**src/rtl/muldiv_unit.sv**
```systemverilog
// muldiv_unit -- iterative RV32M multiply/divide unit for the execute stage.
//
// Multiplies with a radix-2 shift-add engine and divides with a restoring
// divider, one bit per cycle, on operand magnitudes. The sign is applied in a
// final FIX cycle. Divide-by-zero and signed overflow bypass the engine and
// complete in the cycle after accept.
//
// Ports:
//   clk            rising-edge clock
//   rst            synchronous, active-high reset
//   in_valid       operation request
//   in_ready       unit can accept a request (IDLE only)
//   op             000 MUL, 001 MULH, 010 MULHSU, 011 MULHU,
//                  100 DIV, 101 DIVU, 110 REM, 111 REMU
//   operand1       rs1 (multiplicand / dividend)
//   operand2       rs2 (multiplier / divisor)
//   kill           abort any in-flight operation (pipeline flush)
//   out_valid      result available
//   out_ready      consumer accepts result
//   result         operation result
//   result_is_zero 1 when result == 0

module muldiv_unit #(
    parameter int XLEN = 32
) (
    input  logic            clk,
    input  logic            rst,
    input  logic            in_valid,
    output logic            in_ready,
    input  logic [2:0]      op,
    input  logic [XLEN-1:0] operand1,
    input  logic [XLEN-1:0] operand2,
    input  logic            kill,
    output logic            out_valid,
    input  logic            out_ready,
    output logic [XLEN-1:0] result,
    output logic            result_is_zero
);

    localparam int CNT_W = $clog2(XLEN + 1);

    localparam logic [2:0] OP_MUL    = 3'b000;
    localparam logic [2:0] OP_MULH   = 3'b001;
    localparam logic [2:0] OP_MULHSU = 3'b010;
    localparam logic [2:0] OP_MULHU  = 3'b011;
    localparam logic [2:0] OP_DIV    = 3'b100;
    localparam logic [2:0] OP_DIVU   = 3'b101;
    localparam logic [2:0] OP_REM    = 3'b110;
    localparam logic [2:0] OP_REMU   = 3'b111;

    localparam logic [XLEN-1:0] INT_MIN = {1'b1, {(XLEN-1){1'b0}}};

    typedef enum logic [1:0] {
        IDLE = 2'd0,
        CALC = 2'd1,
        FIX  = 2'd2,
        DONE = 2'd3
    } state_t;

    state_t            state_r;
    logic [2:0]        op_r;
    logic [XLEN-1:0]   acc_r;   // product high half / partial remainder
    logic [XLEN-1:0]   low_r;   // multiplier -> product low half / dividend -> quotient
    logic [XLEN-1:0]   opb_r;   // multiplicand / divisor magnitude
    logic              neg_r;   // final result must be negated
    logic [CNT_W-1:0]  count_r;
    logic              in_ready_r;
    logic              out_valid_r;
    logic [XLEN-1:0]   result_r;
    logic              result_is_zero_r;

    // Magnitude of a value, treating it as two's complement only when signed.
    function automatic logic [XLEN-1:0] abs_val(input logic [XLEN-1:0] v, input logic is_signed);
        logic [XLEN-1:0] r;
        if (is_signed && v[XLEN-1]) begin
            r = -v;
        end else begin
            r = v;
        end
        return r;
    endfunction

    logic              op1_signed_s;
    logic              op2_signed_s;
    logic              sign1_s;
    logic              sign2_s;
    logic              neg_s;
    logic              is_div_s;
    logic              div_zero_s;
    logic              div_ovf_s;
    logic [XLEN-1:0]   abs1_s;
    logic [XLEN-1:0]   abs2_s;
    logic [XLEN-1:0]   fast_res_s;

    // Accept-time decode: operand signedness, magnitudes, sign of result, fast path.
    always_comb begin
        op1_signed_s = (op != OP_MULHU) && (op != OP_DIVU) && (op != OP_REMU);
        op2_signed_s = (op == OP_MUL) || (op == OP_MULH) || (op == OP_DIV) || (op == OP_REM);
        sign1_s      = op1_signed_s & operand1[XLEN-1];
        sign2_s      = op2_signed_s & operand2[XLEN-1];
        is_div_s     = op[2];
        // Remainder follows the dividend; product and quotient follow the XOR.
        if (op == OP_REM) begin
            neg_s = sign1_s;
        end else begin
            neg_s = sign1_s ^ sign2_s;
        end
        abs1_s     = abs_val(operand1, op1_signed_s);
        abs2_s     = abs_val(operand2, op2_signed_s);
        div_zero_s = is_div_s && (operand2 == {XLEN{1'b0}});
        div_ovf_s  = is_div_s && !op[0] && (operand1 == INT_MIN) && (operand2 == {XLEN{1'b1}});
        if (div_zero_s) begin
            fast_res_s = op[1] ? operand1 : {XLEN{1'b1}};
        end else begin
            fast_res_s = op[1] ? {XLEN{1'b0}} : operand1;
        end
    end

    logic [XLEN:0]     mul_sum_s;
    logic [XLEN:0]     div_shift_s;
    logic [XLEN:0]     div_diff_s;

    // One iteration of the shift-add multiplier and the restoring divider.
    always_comb begin
        mul_sum_s   = {1'b0, acc_r} + (low_r[0] ? {1'b0, opb_r} : {(XLEN+1){1'b0}});
        div_shift_s = {acc_r, low_r[XLEN-1]};
        div_diff_s  = div_shift_s - {1'b0, opb_r};
    end

    logic [2*XLEN-1:0] prod_fix_s;
    logic [XLEN-1:0]   quo_fix_s;
    logic [XLEN-1:0]   rem_fix_s;
    logic [XLEN-1:0]   fix_res_s;

    // Sign correction and output selection for the FIX cycle.
    always_comb begin
        prod_fix_s = neg_r ? -{acc_r, low_r} : {acc_r, low_r};
        quo_fix_s  = neg_r ? -low_r : low_r;
        rem_fix_s  = neg_r ? -acc_r : acc_r;
        fix_res_s  = {XLEN{1'b0}};
        case (op_r)
            OP_MUL:                       fix_res_s = prod_fix_s[XLEN-1:0];
            OP_MULH, OP_MULHSU, OP_MULHU: fix_res_s = prod_fix_s[2*XLEN-1:XLEN];
            OP_DIV, OP_DIVU:              fix_res_s = quo_fix_s;
            OP_REM, OP_REMU:              fix_res_s = rem_fix_s;
            default:                      fix_res_s = {XLEN{1'b0}};
        endcase
    end

    // Control FSM and datapath registers; rst outranks kill, kill outranks everything else.
    always_ff @(posedge clk) begin
        if (rst) begin
            state_r          <= IDLE;
            op_r             <= 3'b000;
            acc_r            <= {XLEN{1'b0}};
            low_r            <= {XLEN{1'b0}};
            opb_r            <= {XLEN{1'b0}};
            neg_r            <= 1'b0;
            count_r          <= {CNT_W{1'b0}};
            in_ready_r       <= 1'b1;
            out_valid_r      <= 1'b0;
            result_r         <= {XLEN{1'b0}};
            result_is_zero_r <= 1'b1;
        end else if (kill) begin
            state_r     <= IDLE;
            in_ready_r  <= 1'b1;
            out_valid_r <= 1'b0;
        end else begin
            case (state_r)
                IDLE: begin
                    if (in_valid) begin
                        op_r       <= op;
                        neg_r      <= neg_s;
                        acc_r      <= {XLEN{1'b0}};
                        in_ready_r <= 1'b0;
                        // Divider shifts the dividend out of low_r; multiplier shifts the multiplier.
                        if (is_div_s) begin
                            low_r <= abs1_s;
                            opb_r <= abs2_s;
                        end else begin
                            low_r <= abs2_s;
                            opb_r <= abs1_s;
                        end
                        if (div_zero_s || div_ovf_s) begin
                            result_r         <= fast_res_s;
                            result_is_zero_r <= (fast_res_s == {XLEN{1'b0}});
                            out_valid_r      <= 1'b1;
                            count_r          <= {CNT_W{1'b0}};
                            state_r          <= DONE;
                        end else begin
                            count_r <= CNT_W'(XLEN);
                            state_r <= CALC;
                        end
                    end
                end
                CALC: begin
                    if (op_r[2]) begin
                        // Restore (keep the shifted value) when the trial subtraction borrows.
                        if (div_diff_s[XLEN]) begin
                            acc_r <= div_shift_s[XLEN-1:0];
                            low_r <= {low_r[XLEN-2:0], 1'b0};
                        end else begin
                            acc_r <= div_diff_s[XLEN-1:0];
                            low_r <= {low_r[XLEN-2:0], 1'b1};
                        end
                    end else begin
                        acc_r <= mul_sum_s[XLEN:1];
                        low_r <= {mul_sum_s[0], low_r[XLEN-1:1]};
                    end
                    count_r <= count_r - CNT_W'(1'b1);
                    if (count_r == CNT_W'(1'b1)) begin
                        state_r <= FIX;
                    end
                end
                FIX: begin
                    result_r         <= fix_res_s;
                    result_is_zero_r <= (fix_res_s == {XLEN{1'b0}});
                    out_valid_r      <= 1'b1;
                    state_r          <= DONE;
                end
                DONE: begin
                    if (out_ready) begin
                        out_valid_r <= 1'b0;
                        in_ready_r  <= 1'b1;
                        state_r     <= IDLE;
                    end
                end
                default: begin
                    out_valid_r <= 1'b0;
                    in_ready_r  <= 1'b1;
                    state_r     <= IDLE;
                end
            endcase
        end
    end

    assign in_ready       = in_ready_r;
    assign out_valid      = out_valid_r;
    assign result         = result_r;
    assign result_is_zero = result_is_zero_r;

endmodule

```
**config.mk**
```make
export PLATFORM = ihp-sg13g2
export DESIGN_NAME = muldiv_unit
export DESIGN_NICKNAME = d
export VERILOG_FILES = /design/src/rtl/muldiv_unit.sv
export SDC_FILE = /design/constraint.sdc
export NUM_CORES = 1
export LEC_CHECK = 0
export ABC_AREA = 1
export BUFFER_PORTS_ARGS = -buffer_cell sg13g2_buf_2
export CAP_MARGIN = 20
export CORE_MARGIN = 35
export CORE_UTILIZATION = 40
export CTS_CLUSTER_DIAMETER = 30
export CTS_CLUSTER_SIZE = 6
export DETAILED_ROUTE_END_ITERATION = 6
export GPL_ROUTABILITY_DRIVEN = 1
export PLACE_DENSITY = 0.57
export SLEW_MARGIN = 20
export SYNTH_ARGS = -nofsm -noshare
export SYNTH_HDL_FRONTEND = slang
export SYNTH_SLANG_ARGS = --single-unit
```
**constraint.sdc**
```tcl
create_clock -name clk -period 9.7 [get_ports clk]
set_input_delay 1.94 -clock clk [delete_from_list [all_inputs] [get_ports clk]]
set_output_delay 1.94 -clock clk [all_outputs]
set_load 0.1 [all_outputs]
```
Word-level counts from Yosys, hierarchy flattened
Index checks and enable logic that the tools add are counted.

Register bits: 143. Bits of input ports: 72. Output and inout port bits: 35. Logic and storage cells: 121.

Add/subtract/negate cells: 8. Equality and inequality tests: 23. Muxes and demuxes: 42. Bitwise gates (word level): 4. Reductions and logical operators: 33.

Operator list (count): $mux W32 (17); $pmux W32 S2 (3); $neg A32 Y32 (4); $pmux W32 S4 (1); $logic_not A32 Y1 (3); $eq A32 B32 Y1 const B (2); $mux W64 (1); $neg A64 Y64 (1); $add A32 B32 Y33 (1); $sub A33 B32 Y33 (1); $eq A3 B3 Y1 const B (6); $mux W6 (2); $pmux W6 S2 (1); $reduce_and A3 Y1 (4); $mux W1 (9); $logic_and A1 B1 Y1 (8); $mux W2 (4); $ne A2 B2 Y1 const B (4); $pmux W2 S4 (1); $reduce_and A4 Y1 (2); $eq A3 B1 Y1 const B (2); $eq A3 B2 Y1 const B (2); $eq A6 B1 Y1 const B (1); $logic_not A3 Y1 (2); other kinds (17) (28).

Logic depth before layout (Yosys ltp)
Gate-level depths: netlist (run 1).

Depth in word-level cells: 9. Gate-level depth with buffers: 45. Mapped depth without buffers: 43.

Worst setup path before layout (run 1)
Ideal clock, no wire load.

Kind: input-to-reg. From: input port operand2[2]. To: register result_is_zero_r (netlist: result_is_zero). Setup time: 0.122 ns. Data arrival time: 4.793 ns. Required time: 9.578 ns. Path slack: 4.784 ns. Stages: 40. Path buffers: 3. Path through: inv_1 > nand3_1 > or2_1 > buf_1 > or3_1 > nor2_2 > nand3b_1 > nor2_1 > nand2b_1 > nor2_1 > nand2b_2 > nor3_2 > nand2b_1 > nor2_1 > nand2b_2 > nor2_1 > inv_1 > nor2_2 > (+4 left out) > inv_1 > nor2_2 > nand2b_1 > nor2_2 > nand2b_2 > nor2_2 > nand2_1 > buf_4 > inv_4 > buf_8 > o21ai_1 > o21ai_1 > nor4_1 > nand4_1 > o21ai_1 > nand2b_2 > nand2_2 > nand2_2.

Cells in the longest elaborated chain, start to end: 7. Elaborated cells between the ends (all ways): 12. Classes of those cells: eq/ne: 2; mux: 4; reduce/logical: 6.

Ends and longest elaborated chain: start: declaration (line 32) `input logic [XLEN-1:0] operand2,`; $logic_not A32 Y1 (line 110) `div_zero_s = is_div_s && (operand2 == {XLEN{1'b0}});`; $logic_and A1 B1 Y1 (line 110); $mux W32 (line 112) `if (div_zero_s) begin`; $logic_not A32 Y1 (line 186) `result_is_zero_r <= (fast_res_s == {XLEN{1'b0}});`; $mux W1 (line 184) `if (div_zero_s || div_ovf_s) begin`; $mux W1 (line 171) `if (in_valid) begin`; $pmux W1 S2 (line 169) `case (state_r)`; end signal: assignment (line 186); end signal: assignment (line 217) `result_is_zero_r <= (fix_res_s == {XLEN{1'b0}});`; end: declaration (line 70) `logic result_is_zero_r;`.

Several ways; a longest one is shown, not always the timed one. The select of a mux whose other input is x is not followed. A chain may end at the register's enable or synchronous reset.

Worst setup path after layout (run 1)
From: input port operand2[2]. To: register result_r[9] (netlist: result[9]).

Cells in the longest elaborated chain, start to end: 6. Elaborated cells between the ends (all ways): 11. Classes of those cells: eq/ne: 2; mux: 4; reduce/logical: 5.

Ends and longest elaborated chain: $logic_not A32 Y1 (line 110); $logic_and A1 B1 Y1 (line 110); $mux W32 (line 112); $mux W32 (line 184); $mux W32 (line 171); $pmux W32 S2 (line 169); end signal: assignment (line 162) `result_r <= {XLEN{1'b0}};`; end signal: assignment (line 185) `result_r <= fast_res_s;`; end signal: assignment (line 216) `result_r <= fix_res_s;`; end: declaration (line 69) `logic [XLEN-1:0] result_r;`.

Several ways; a longest one is shown, not always the timed one. The select of a mux whose other input is x is not followed.

==> results.ini, run 1 <==
[min_path]
hold_class = flip-flop to flip-flop

[critical_path]
crit_required_ps = 9950
end_kind = flip-flop
crit_arrival_ps = 6000
critPathKind = primary input to flip-flop
critPathMaxFanout = 8
start_kind = primary input
cpMaxStageDelayCell = nor3_2
slowest_delay_ps = 310

[route]
metal3_length_um = 38400
route.vias.total = 17500
top_layer = Metal5
wirelength_um = 83300
viasPerCell = 6.33
first_pass_iters = 5
drtAntennaViolNets = 0
drtIter0Drc = 1311
wl_metal2_um = 39700
drcViolationCount = 0
post_drt_wl_per_cell_um = 30.2
dr_wl_metal4_um = 5030

[sta]
min_period_ps = 5750
rsz0062_at_grt = no
fin_tns_setup_ps = 0
hold_viol = 0
maxSlewHeadroom_pct = 77.4
finClkSkew_ps = 13.9
fmax_mhz = 174
worstMarginPinSlew_ps = 568
setup_viol = 0
drv_fanout = 1
final_max_slew_viol_count = 0
timing.final.crit_share_pct = 59.3

[floorplan]
die_area_mm2 = 0.110
die_w_um = 332
start_util_pct = 40.8
die_height_um = 332
fp-row-count = 68
n_tap_cell = 0
core_mm2 = 0.0672
io_pins = 107

[global_routing]
grt_remaining_overflow = 0
grt_pass1_wl_um = 122000
grtUsageTotal_pct = 9.62
grt_antenna_before_repair = 0
grt_start_max_net_pins = 17
grt_pass1_vias = 16600

[logic_synthesis]
synth_cells = 2480
yosys.area_share.simple_pct = 33.2
synthDistinctLibCells = 36
synth_most_common_cell = nand2_1
syn_avg_cell_area_um2 = 11.1
synth_compound_gate_area_share_pct = 23.1
netlist_top_cells_count = 406 x nand2_1, 305 x nor2_1, 293 x a21oi_1, 251 x o21ai_1, 226 x inv_1
netlist_area_mm2 = 0.0275
synth-seq-area-share_pct = 25.5
synth.largest_area_cell = dfrbpq_1
synth_comb_area_leader = simple AND/OR/NAND/NOR gates
synth_top_cell_area_share_pct = 25.5
synthMuxAreaShare_pct = 0
synth_warnings = 1
synth-xor-area-share_pct = 6.50
ys_seq_elements = 143
yosys-top-cells-area = dfrbpq_1 26%, nand2_1 11%, a21oi_1 9.7%
synth_ff_type = dfrbpq_1

[pwr]
p_leak_nw = 2390
cellPowerDensity_mw_per_mm2 = 64.9
ir_drop_mv = 4.05
power_mw = 1.98

[outcome]
failed_checks = fanout limit
outcome = finished with violations

[clock_network]
cts_resized = 0
cts_root_buf = buf_8
cts_sinks = 143
cts_buffer_depth = 3
cts_max_level = 5
holdBufCountCts = 0
cts_made_buffers = 49
cts_setup_buffers = 0
path_clk_slew_ps = 30
insertion_delay_ps = 390
cts_tree = done

[final_layout]
area_growth_pct = 10.8
diodes = 0
nets = 2822
drive_above_1_share_pct = 7.89

[job]
maxCapViolCount = 0

[placed_design]
gp_congestion = 0.553
io_buffers = 106
dp.final_hpwl_um = 70300

==> layer usage <==
metal   vias to the layer above  global-route usage (%)
Metal1                     8680                       -
Metal5                        -                       0
Metal3                      675                    16.1
Metal2                     8102                    22.5
Metal4                       26                   0.475
==> final cells by class <==
type,count,area (um^2)
tie cells,143,1040
clock buffers,49,1500
fillers,4394,36800
flip-flops and latches,143,7010
clock inverters,15,81.6
repair buffers,285,2260
inverters,237,1320
multi-input cells,1891,17200
==> critical path: cells and delay by family <==
family                 cells  cell delay [ps]
AOI/OAI and AO/OA          2              170
buffers and inverters      7              840
and+or+nand+nor           28             3050
==> sequential cells by signal, summed over array words and instances (netlist names) <==
register        count
acc_r              32
count_r             6
in_ready            1
low_r              32
neg_r               1
op_r                3
opb_r              32
out_valid           1
result             32
result_is_zero      1
state_r             2
==> cells in the final DEF, fill, tap and decap left out, types with 6 or more instances in the layout <==
| cell type | synthesis | final |
|---|---|---|
| buf_16 | 3 | 16 |
| nor4_1 | 15 | 15 |
| buf_8 | 12 | 33 |
| o21ai_1 | 251 | 251 |
| a21oi_1 | 293 | 293 |
| dfrbpq_1 | 143 | 143 |
| buf_2 | 16 | 106 |
| nor2_1 | 305 | 305 |
| nand2_2 | 17 | 17 |
| inv_1 | 226 | 241 |
| inv_2 | 7 | 7 |
| nor2_2 | 24 | 24 |
| a22oi_1 | 44 | 44 |
| nor2b_1 | 41 | 41 |
| a221oi_1 | 55 | 55 |
| xnor2_1 | 99 | 99 |
| nand3_1 | 108 | 108 |
| xor2_1 | 24 | 24 |
| nand3b_1 | 15 | 15 |
| buf_1 | 170 | 179 |
| nand2_1 | 406 | 406 |
| and2_1 | 13 | 13 |
| nand2b_1 | 74 | 74 |
| nor3_1 | 62 | 62 |
| tiehi | 1 | 143 |
| a21o_1 | 6 | 6 |
| nand4_1 | 19 | 19 |
==> metrics by stage <==
step	cells	setup WS (ps)	utilization [%]	cell area [um^2]	hold WS, ps
detailed placement	2699	3700	42.9	28800	292
global placement	2699	3820	42.9	28800	291
CTS	2763	4130	45.3	30400	300
finish	2763	3950	45.3	30400	299
floorplan	2622	4780	-	28500	295
global route	2763	3640	45.3	30400	317
==> cell families after synthesis <==
kind of cell | after synthesis
compound gates | 652
xor+xnor | 123
buf+inv | 445
flops | 143
other cells | 1
simple gates | 1116
==> final timing paths <==
check        cells past startpoint             end         from  slack [ps]
min                              2       out_valid    out_valid         300
max reg2reg                     40  result_is_zero     low_r[0]        4900
max                             37       result[9]  operand2[2]        3950
min reg2reg                      2       out_valid    out_valid         300
==> where the power goes <==
group / switching [mW] / internal (mW)
Sequential: 0.0204 / 0.832
Combinational: 0.264 / 0.116
Clock: 0.247 / 0.494
(Power assumes the default switching activity.)
==> run 2: changes to the inputs <==
ABC_AREA = 0   (was 1)
PLACE_DENSITY = 0.59   (was 0.57)
clock period = 4.65 ns   (was 9.7 ns; I/O delays follow)
==> results.ini, run 2 <==
[sta]
maxSlewHeadroom_pct = 75.7  ; -1.7 points
final_max_slew_viol_count = 0  ; unchanged
fmax_mhz = 271
hold_viol = 0  ; unchanged
setup_viol = 0  ; unchanged
drv_fanout = 1  ; unchanged
finClkSkew_ps = 26.4  ; +12.5 ps
setup_slack_ps = 954  ; -3000 ps
fin_tns_setup_ps = 0  ; unchanged
timing.final.crit_share_pct = 79.5
worstMarginPinSlew_ps = 609  ; +41.8 ps
rsz0062_at_grt = no
hold_ws_ps = 283  ; -15.8 ps
min_period_ps = 3700

[floorplan]
fp-row-count = 73  ; +7.4%
n_tap_cell = 0  ; unchanged
start_util_pct = 40.5  ; -0.29 points
io_pins = 107  ; unchanged
die_area_mm2 = 0.122  ; +11%
core_mm2 = 0.0770  ; +14%
die_w_um = 349  ; +5.2%
die_height_um = 349  ; +5.2%

[logic_synthesis]
synth_ff_type = dfrbpq_1
ys_seq_elements = 143  ; unchanged
synth_warnings = 1  ; unchanged
synthDistinctLibCells = 37  ; +2.8%
synth_most_common_cell = o21ai_1
synth-seq-area-share_pct = 22.5  ; -3.1 points
yosys-top-cells-area = dfrbpq_1 22%, o21ai_1 8.9%, a21oi_1 7.1%
synth_cells = 2644  ; +6.6%
synth_top_cell_area_share_pct = 22.5  ; -3.1 points
syn_avg_cell_area_um2 = 11.8  ; +6.6%
synth.largest_area_cell = dfrbpq_1
netlist_area_mm2 = 0.0312  ; +14%
netlist_top_cells_count = 305 x o21ai_1, 300 x nor2_1, 289 x buf_1, 247 x nand2_1, 244 x a21oi_1

[global_routing]
grt_remaining_overflow = 0  ; unchanged
grt_antenna_before_repair = 0  ; unchanged
grt_pass1_wl_um = 128000  ; +4.4%
grtUsageTotal_pct = 8.95  ; -0.67 points
grt_pass1_vias = 18000  ; +8.0%
grt_start_max_net_pins = 17  ; unchanged

[route]
viasPerCell = 6.66  ; +5.2%
drtIter0Drc = 1357  ; +3.5%
first_pass_iters = 5  ; unchanged
wirelength_um = 85800  ; +3.0%
drtAntennaViolNets = 0  ; unchanged
route.vias.total = 18800  ; +7.8%
drcViolationCount = 0  ; unchanged
post_drt_wl_per_cell_um = 30.3  ; +0.62%

[critical_path]
critPathMaxFanout = 7  ; -1
start_kind = primary input
crit_required_ps = 4820  ; -5130 ps
slowest_delay_ps = 340  ; +30 ps
cpMaxStageDelayCell = nand3_1
crit_arrival_ps = 3870  ; -2130 ps
end_kind = flip-flop
critPathKind = primary input to flip-flop
cp_cell_sequence = buf_2 > nor4_2 > nand4_1 > nor4_2 > nand3_1 > or3_1 > nand2b_1 > nor4_2 > a22oi_1 > nor2b_2 > o21ai_1 > buf_1 > buf_1 > buf_1 > nor2_1 > a21oi_1 > nor2_1
critPathTopFamily = simple AND/OR/NAND/NOR gates
cp.buffers_inverters = 4  ; -3

[final_layout]
drive_above_1_share_pct = 6.68  ; -1.2 points
nets = 2888  ; +2.3%
diodes = 0  ; unchanged
area_growth_pct = 9.36
final_common_cell = o21ai_1
fill_cells = 4939  ; +12%
mostFrequentLayoutCells = 305 x o21ai_1, 300 x nor2_1, 252 x buf_1
finalNonFillerCells = 2829  ; +2.4%

[clock_network]
cts_setup_buffers = 0  ; unchanged
cts_tree = done
cts_sinks = 143  ; unchanged
path_clk_slew_ps = 20  ; about the same
holdBufCountCts = 0  ; unchanged
cts_made_buffers = 49  ; unchanged
insertion_delay_ps = 320  ; -70 ps
cts_buffer_depth = 3  ; unchanged
cts_root_buf = buf_16
cts_max_level = 5  ; unchanged
cts_resized = 0  ; unchanged

[pwr]
power_mw = 4.68  ; +140%
ir_drop_mv = 4.41  ; +8.8%
p_leak_nw = 2810  ; +17%
cellPowerDensity_mw_per_mm2 = 137  ; +110%

[outcome]
failed_checks = fanout limit
outcome = finished with violations

[placed_design]
gp_congestion = 0.535  ; -3.3%
dp.final_hpwl_um = 71300  ; +1.4%
io_buffers = 106  ; unchanged
dp_cells = 2765  ; +2.4%
pre_cts_slack_ps = 753  ; -2940 ps

[min_path]
hold_class = flip-flop to flip-flop

[job]
maxCapViolCount = 0  ; unchanged

run 2: through the flow:
step           instance area [um^2]  util (%)
3_5_place_dp                  31800      41.3
2_1_floorplan                 32200         -
6_report                      34100      44.3
4_1_cts                       34100      44.3
5_1_grt                       34100      44.3
3_3_place_gp                  31800      41.3
run 2: path summary, 6_finish.rpt:
path               start         to  slack, ps  depth (start not counted)
max          operand2[0]  result[7]        950                         17
min            out_valid  out_valid        280                          2
max reg2reg    low_r[31]   acc_r[1]       1140                         14
min reg2reg    out_valid  out_valid        280                          2
run 2: final cells by class:
type / instances / area [um^2] / area share [%]
inverter: 84 / 459 / 1.35
timing repair buffer: 358 / 2790 / 8.18
multi-input combinational: 2037 / 20500 / 60.1
clock buffer: 49 / 2220 / 6.51
sequential: 143 / 7010 / 20.5
clock inverter: 15 / 81.6 / 0.239
tie: 143 / 1040 / 3.04
run 2: per-layer routing:
metal / track usage [%] / wire length (um)
Metal4: 0.924 / 6320
Metal5: 0 / 70
Metal3: 14.5 / 38700
Metal2: 21.1 / 40800
run 2: cells by family after synthesis:
family	share of synthesized area (%)
and+or+nand+nor	28.8
other	0.0233
AOI/OAI and AO/OA	23.2
buffers and inverters	11.7
DFF	22.5
xor gates and xnor gates	9.26
muxes	4.48
run 2: worst min-delay path, cell delays in order, from the launching register on:
cell	delay (ps)
dfrbpq_1	170
a21oi_1	50
nor2_1	30
run 2: power breakdown:
group,internal (mW),switching [mW]
Sequential,1.72,0.0468
Clock,1.54,0.590
Combinational,0.287,0.491
Total,3.55,1.13
==> run 3: changes to the inputs <==
PLACE_DENSITY = 0.57   (was 0.59)
clock period = 3.9 ns   (was 4.65 ns; I/O delays follow)
==> results.ini, run 3 (synthesized netlist as in run 2, its figures left out) <==
[pwr]
power_mw = 5.60  ; +20%
ir_drop_mv = 5.64  ; +28%
cellPowerDensity_mw_per_mm2 = 164  ; +19%
p_leak_nw = 2800  ; -0.22%

[global_routing]
grt_pass1_vias = 18200  ; +1.4%
grt_antenna_before_repair = 0  ; unchanged
grt_pass1_wl_um = 131000  ; +2.1%
grt_start_max_net_pins = 17  ; unchanged
grtUsageTotal_pct = 9.19  ; +0.24 points
grt_remaining_overflow = 0  ; unchanged

[min_path]
hp-start = out_valid
hold_class = flip-flop to flip-flop

[clock_network]
cts_sinks = 143  ; unchanged
path_clk_slew_ps = 20  ; about the same
cts_buffer_depth = 3  ; unchanged
cts_max_level = 5  ; unchanged
insertion_delay_ps = 310  ; about the same
holdBufCountCts = 0  ; unchanged
cts_setup_buffers = 0  ; unchanged
cts_root_buf = buf_16
cts_tree = done
cts_resized = 0  ; unchanged
cts_made_buffers = 49  ; unchanged

[sta]
timing.final.crit_share_pct = 86.4
fmax_mhz = 297
maxSlewHeadroom_pct = 76.7  ; +0.97 points
finClkSkew_ps = 6.95  ; -19.5 ps
worstMarginPinSlew_ps = 585  ; -24.2 ps
min_period_ps = 3370
fin_tns_setup_ps = 0  ; unchanged
rsz0062_at_grt = no
final_max_slew_viol_count = 0  ; unchanged
setup_viol = 0  ; unchanged
setup_slack_ps = 531  ; -423 ps
hold_viol = 0  ; unchanged
drv_fanout = 1  ; unchanged

[route]
dr_wl_metal4_um = 5740  ; -9.2%
drtIter0Drc = 1261  ; -7.1%
top_layer = Metal5
wirelength_um = 87600  ; +2.0%
drtAntennaViolNets = 0  ; unchanged
metal3_length_um = 39800  ; +2.8%
route.vias.total = 18900  ; +0.37%
drcViolationCount = 0  ; unchanged
post_drt_wl_per_cell_um = 30.9  ; +1.8%
viasPerCell = 6.67  ; +0.19%
first_pass_iters = 5  ; unchanged
wl_metal2_um = 42000  ; +3.0%

[final_layout]
diodes = 0  ; unchanged
nets = 2893  ; +0.17%
mostFrequentLayoutCells = 305 x o21ai_1, 300 x nor2_1, 247 x nand2_1
drive_above_1_share_pct = 7.06  ; +0.38 points
area_growth_pct = 9.56
final_common_cell = o21ai_1
finalNonFillerCells = 2834  ; +0.18%

[floorplan]
n_tap_cell = 0  ; unchanged
io_pins = 107  ; unchanged
start_util_pct = 40.5  ; unchanged
core_mm2 = 0.0770  ; unchanged
die_w_um = 349  ; unchanged
fp-row-count = 73  ; unchanged
die_height_um = 349  ; unchanged
die_area_mm2 = 0.122  ; unchanged

[placed_design]
dp.final_hpwl_um = 72500  ; +1.6%
pre_cts_slack_ps = 311  ; -441 ps
dp_cells = 2770  ; +0.18%
io_buffers = 106  ; unchanged
gp_congestion = 0.533  ; -0.30%

[critical_path]
crit_arrival_ps = 3540  ; -330 ps
crit_required_ps = 4070  ; -750 ps
critPathMaxFanout = 8  ; +1
start_kind = primary input
end_kind = flip-flop
r2r-start = opb_r[0]
critPathLaunch = operand2[0]
critPathKind = primary input to flip-flop

[outcome]
outcome = finished with violations
failed_checks = fanout limit

[job]
maxCapViolCount = 0  ; unchanged

==> run 3: area by class of cell <==
cell class                      count  area (um^2)
Sequential cell                   143         7010
Multi-Input combinational cell   2037        20500
Inverter                           84          459
Tie cell                          143         1040
Clock inverter                     15         81.6
Clock buffer                       49         2220
Fill cell                        4958        42800
Timing Repair Buffer              363         2850
==> run 3: worst max-delay path, stage by stage <==
cell	delay, ps
buf_2	90
nor4_2	180
nand4_1	220
nor4_2	240
nand3_1	330
or3_1	250
nand2b_1	180
nor4_2	210
and2_1	230
buf_1	210
buf_1	190
nor2_1	60
nor3_1	90
nor2_1	70
o21ai_1	100
nor2b_1	110
==> run 3: per-stage QoR <==
| step | cell area (um^2) | utilization [%] | hold slack, ps |
|---|---|---|---|
| finish | 34200 | 44.4 | 279 |
| CTS | 34200 | 44.4 | 283 |
| global route | 34200 | 44.4 | 307 |
| global placement | 31900 | 41.4 | 277 |
| detailed placement | 31900 | 41.4 | 277 |
| floorplan | 32200 | - | 290 |
==> run 3: report_power, final <==
group          total, mW  internal (mW)  switching, mW
combinational      0.935          0.345          0.590
sequential          2.11           2.06         0.0543
clock               2.55           1.83          0.718
total               5.60           4.23           1.36
==> run 3: metal layers <==
metal / track usage [%] / vias up
Metal1: - / 9304
Metal5: 0 / -
Metal4: 0.649 / 12
Metal2: 21.7 / 8826
Metal3: 15.1 / 767
==> run 3: worst paths after layout <==
path	endpoint	slack (ps)	cells past startpoint
setup reg to reg	acc_r[0]	620	14
setup / recovery	result[25]	530	16
hold / removal	out_valid	280	2
hold reg to reg	out_valid	280	2
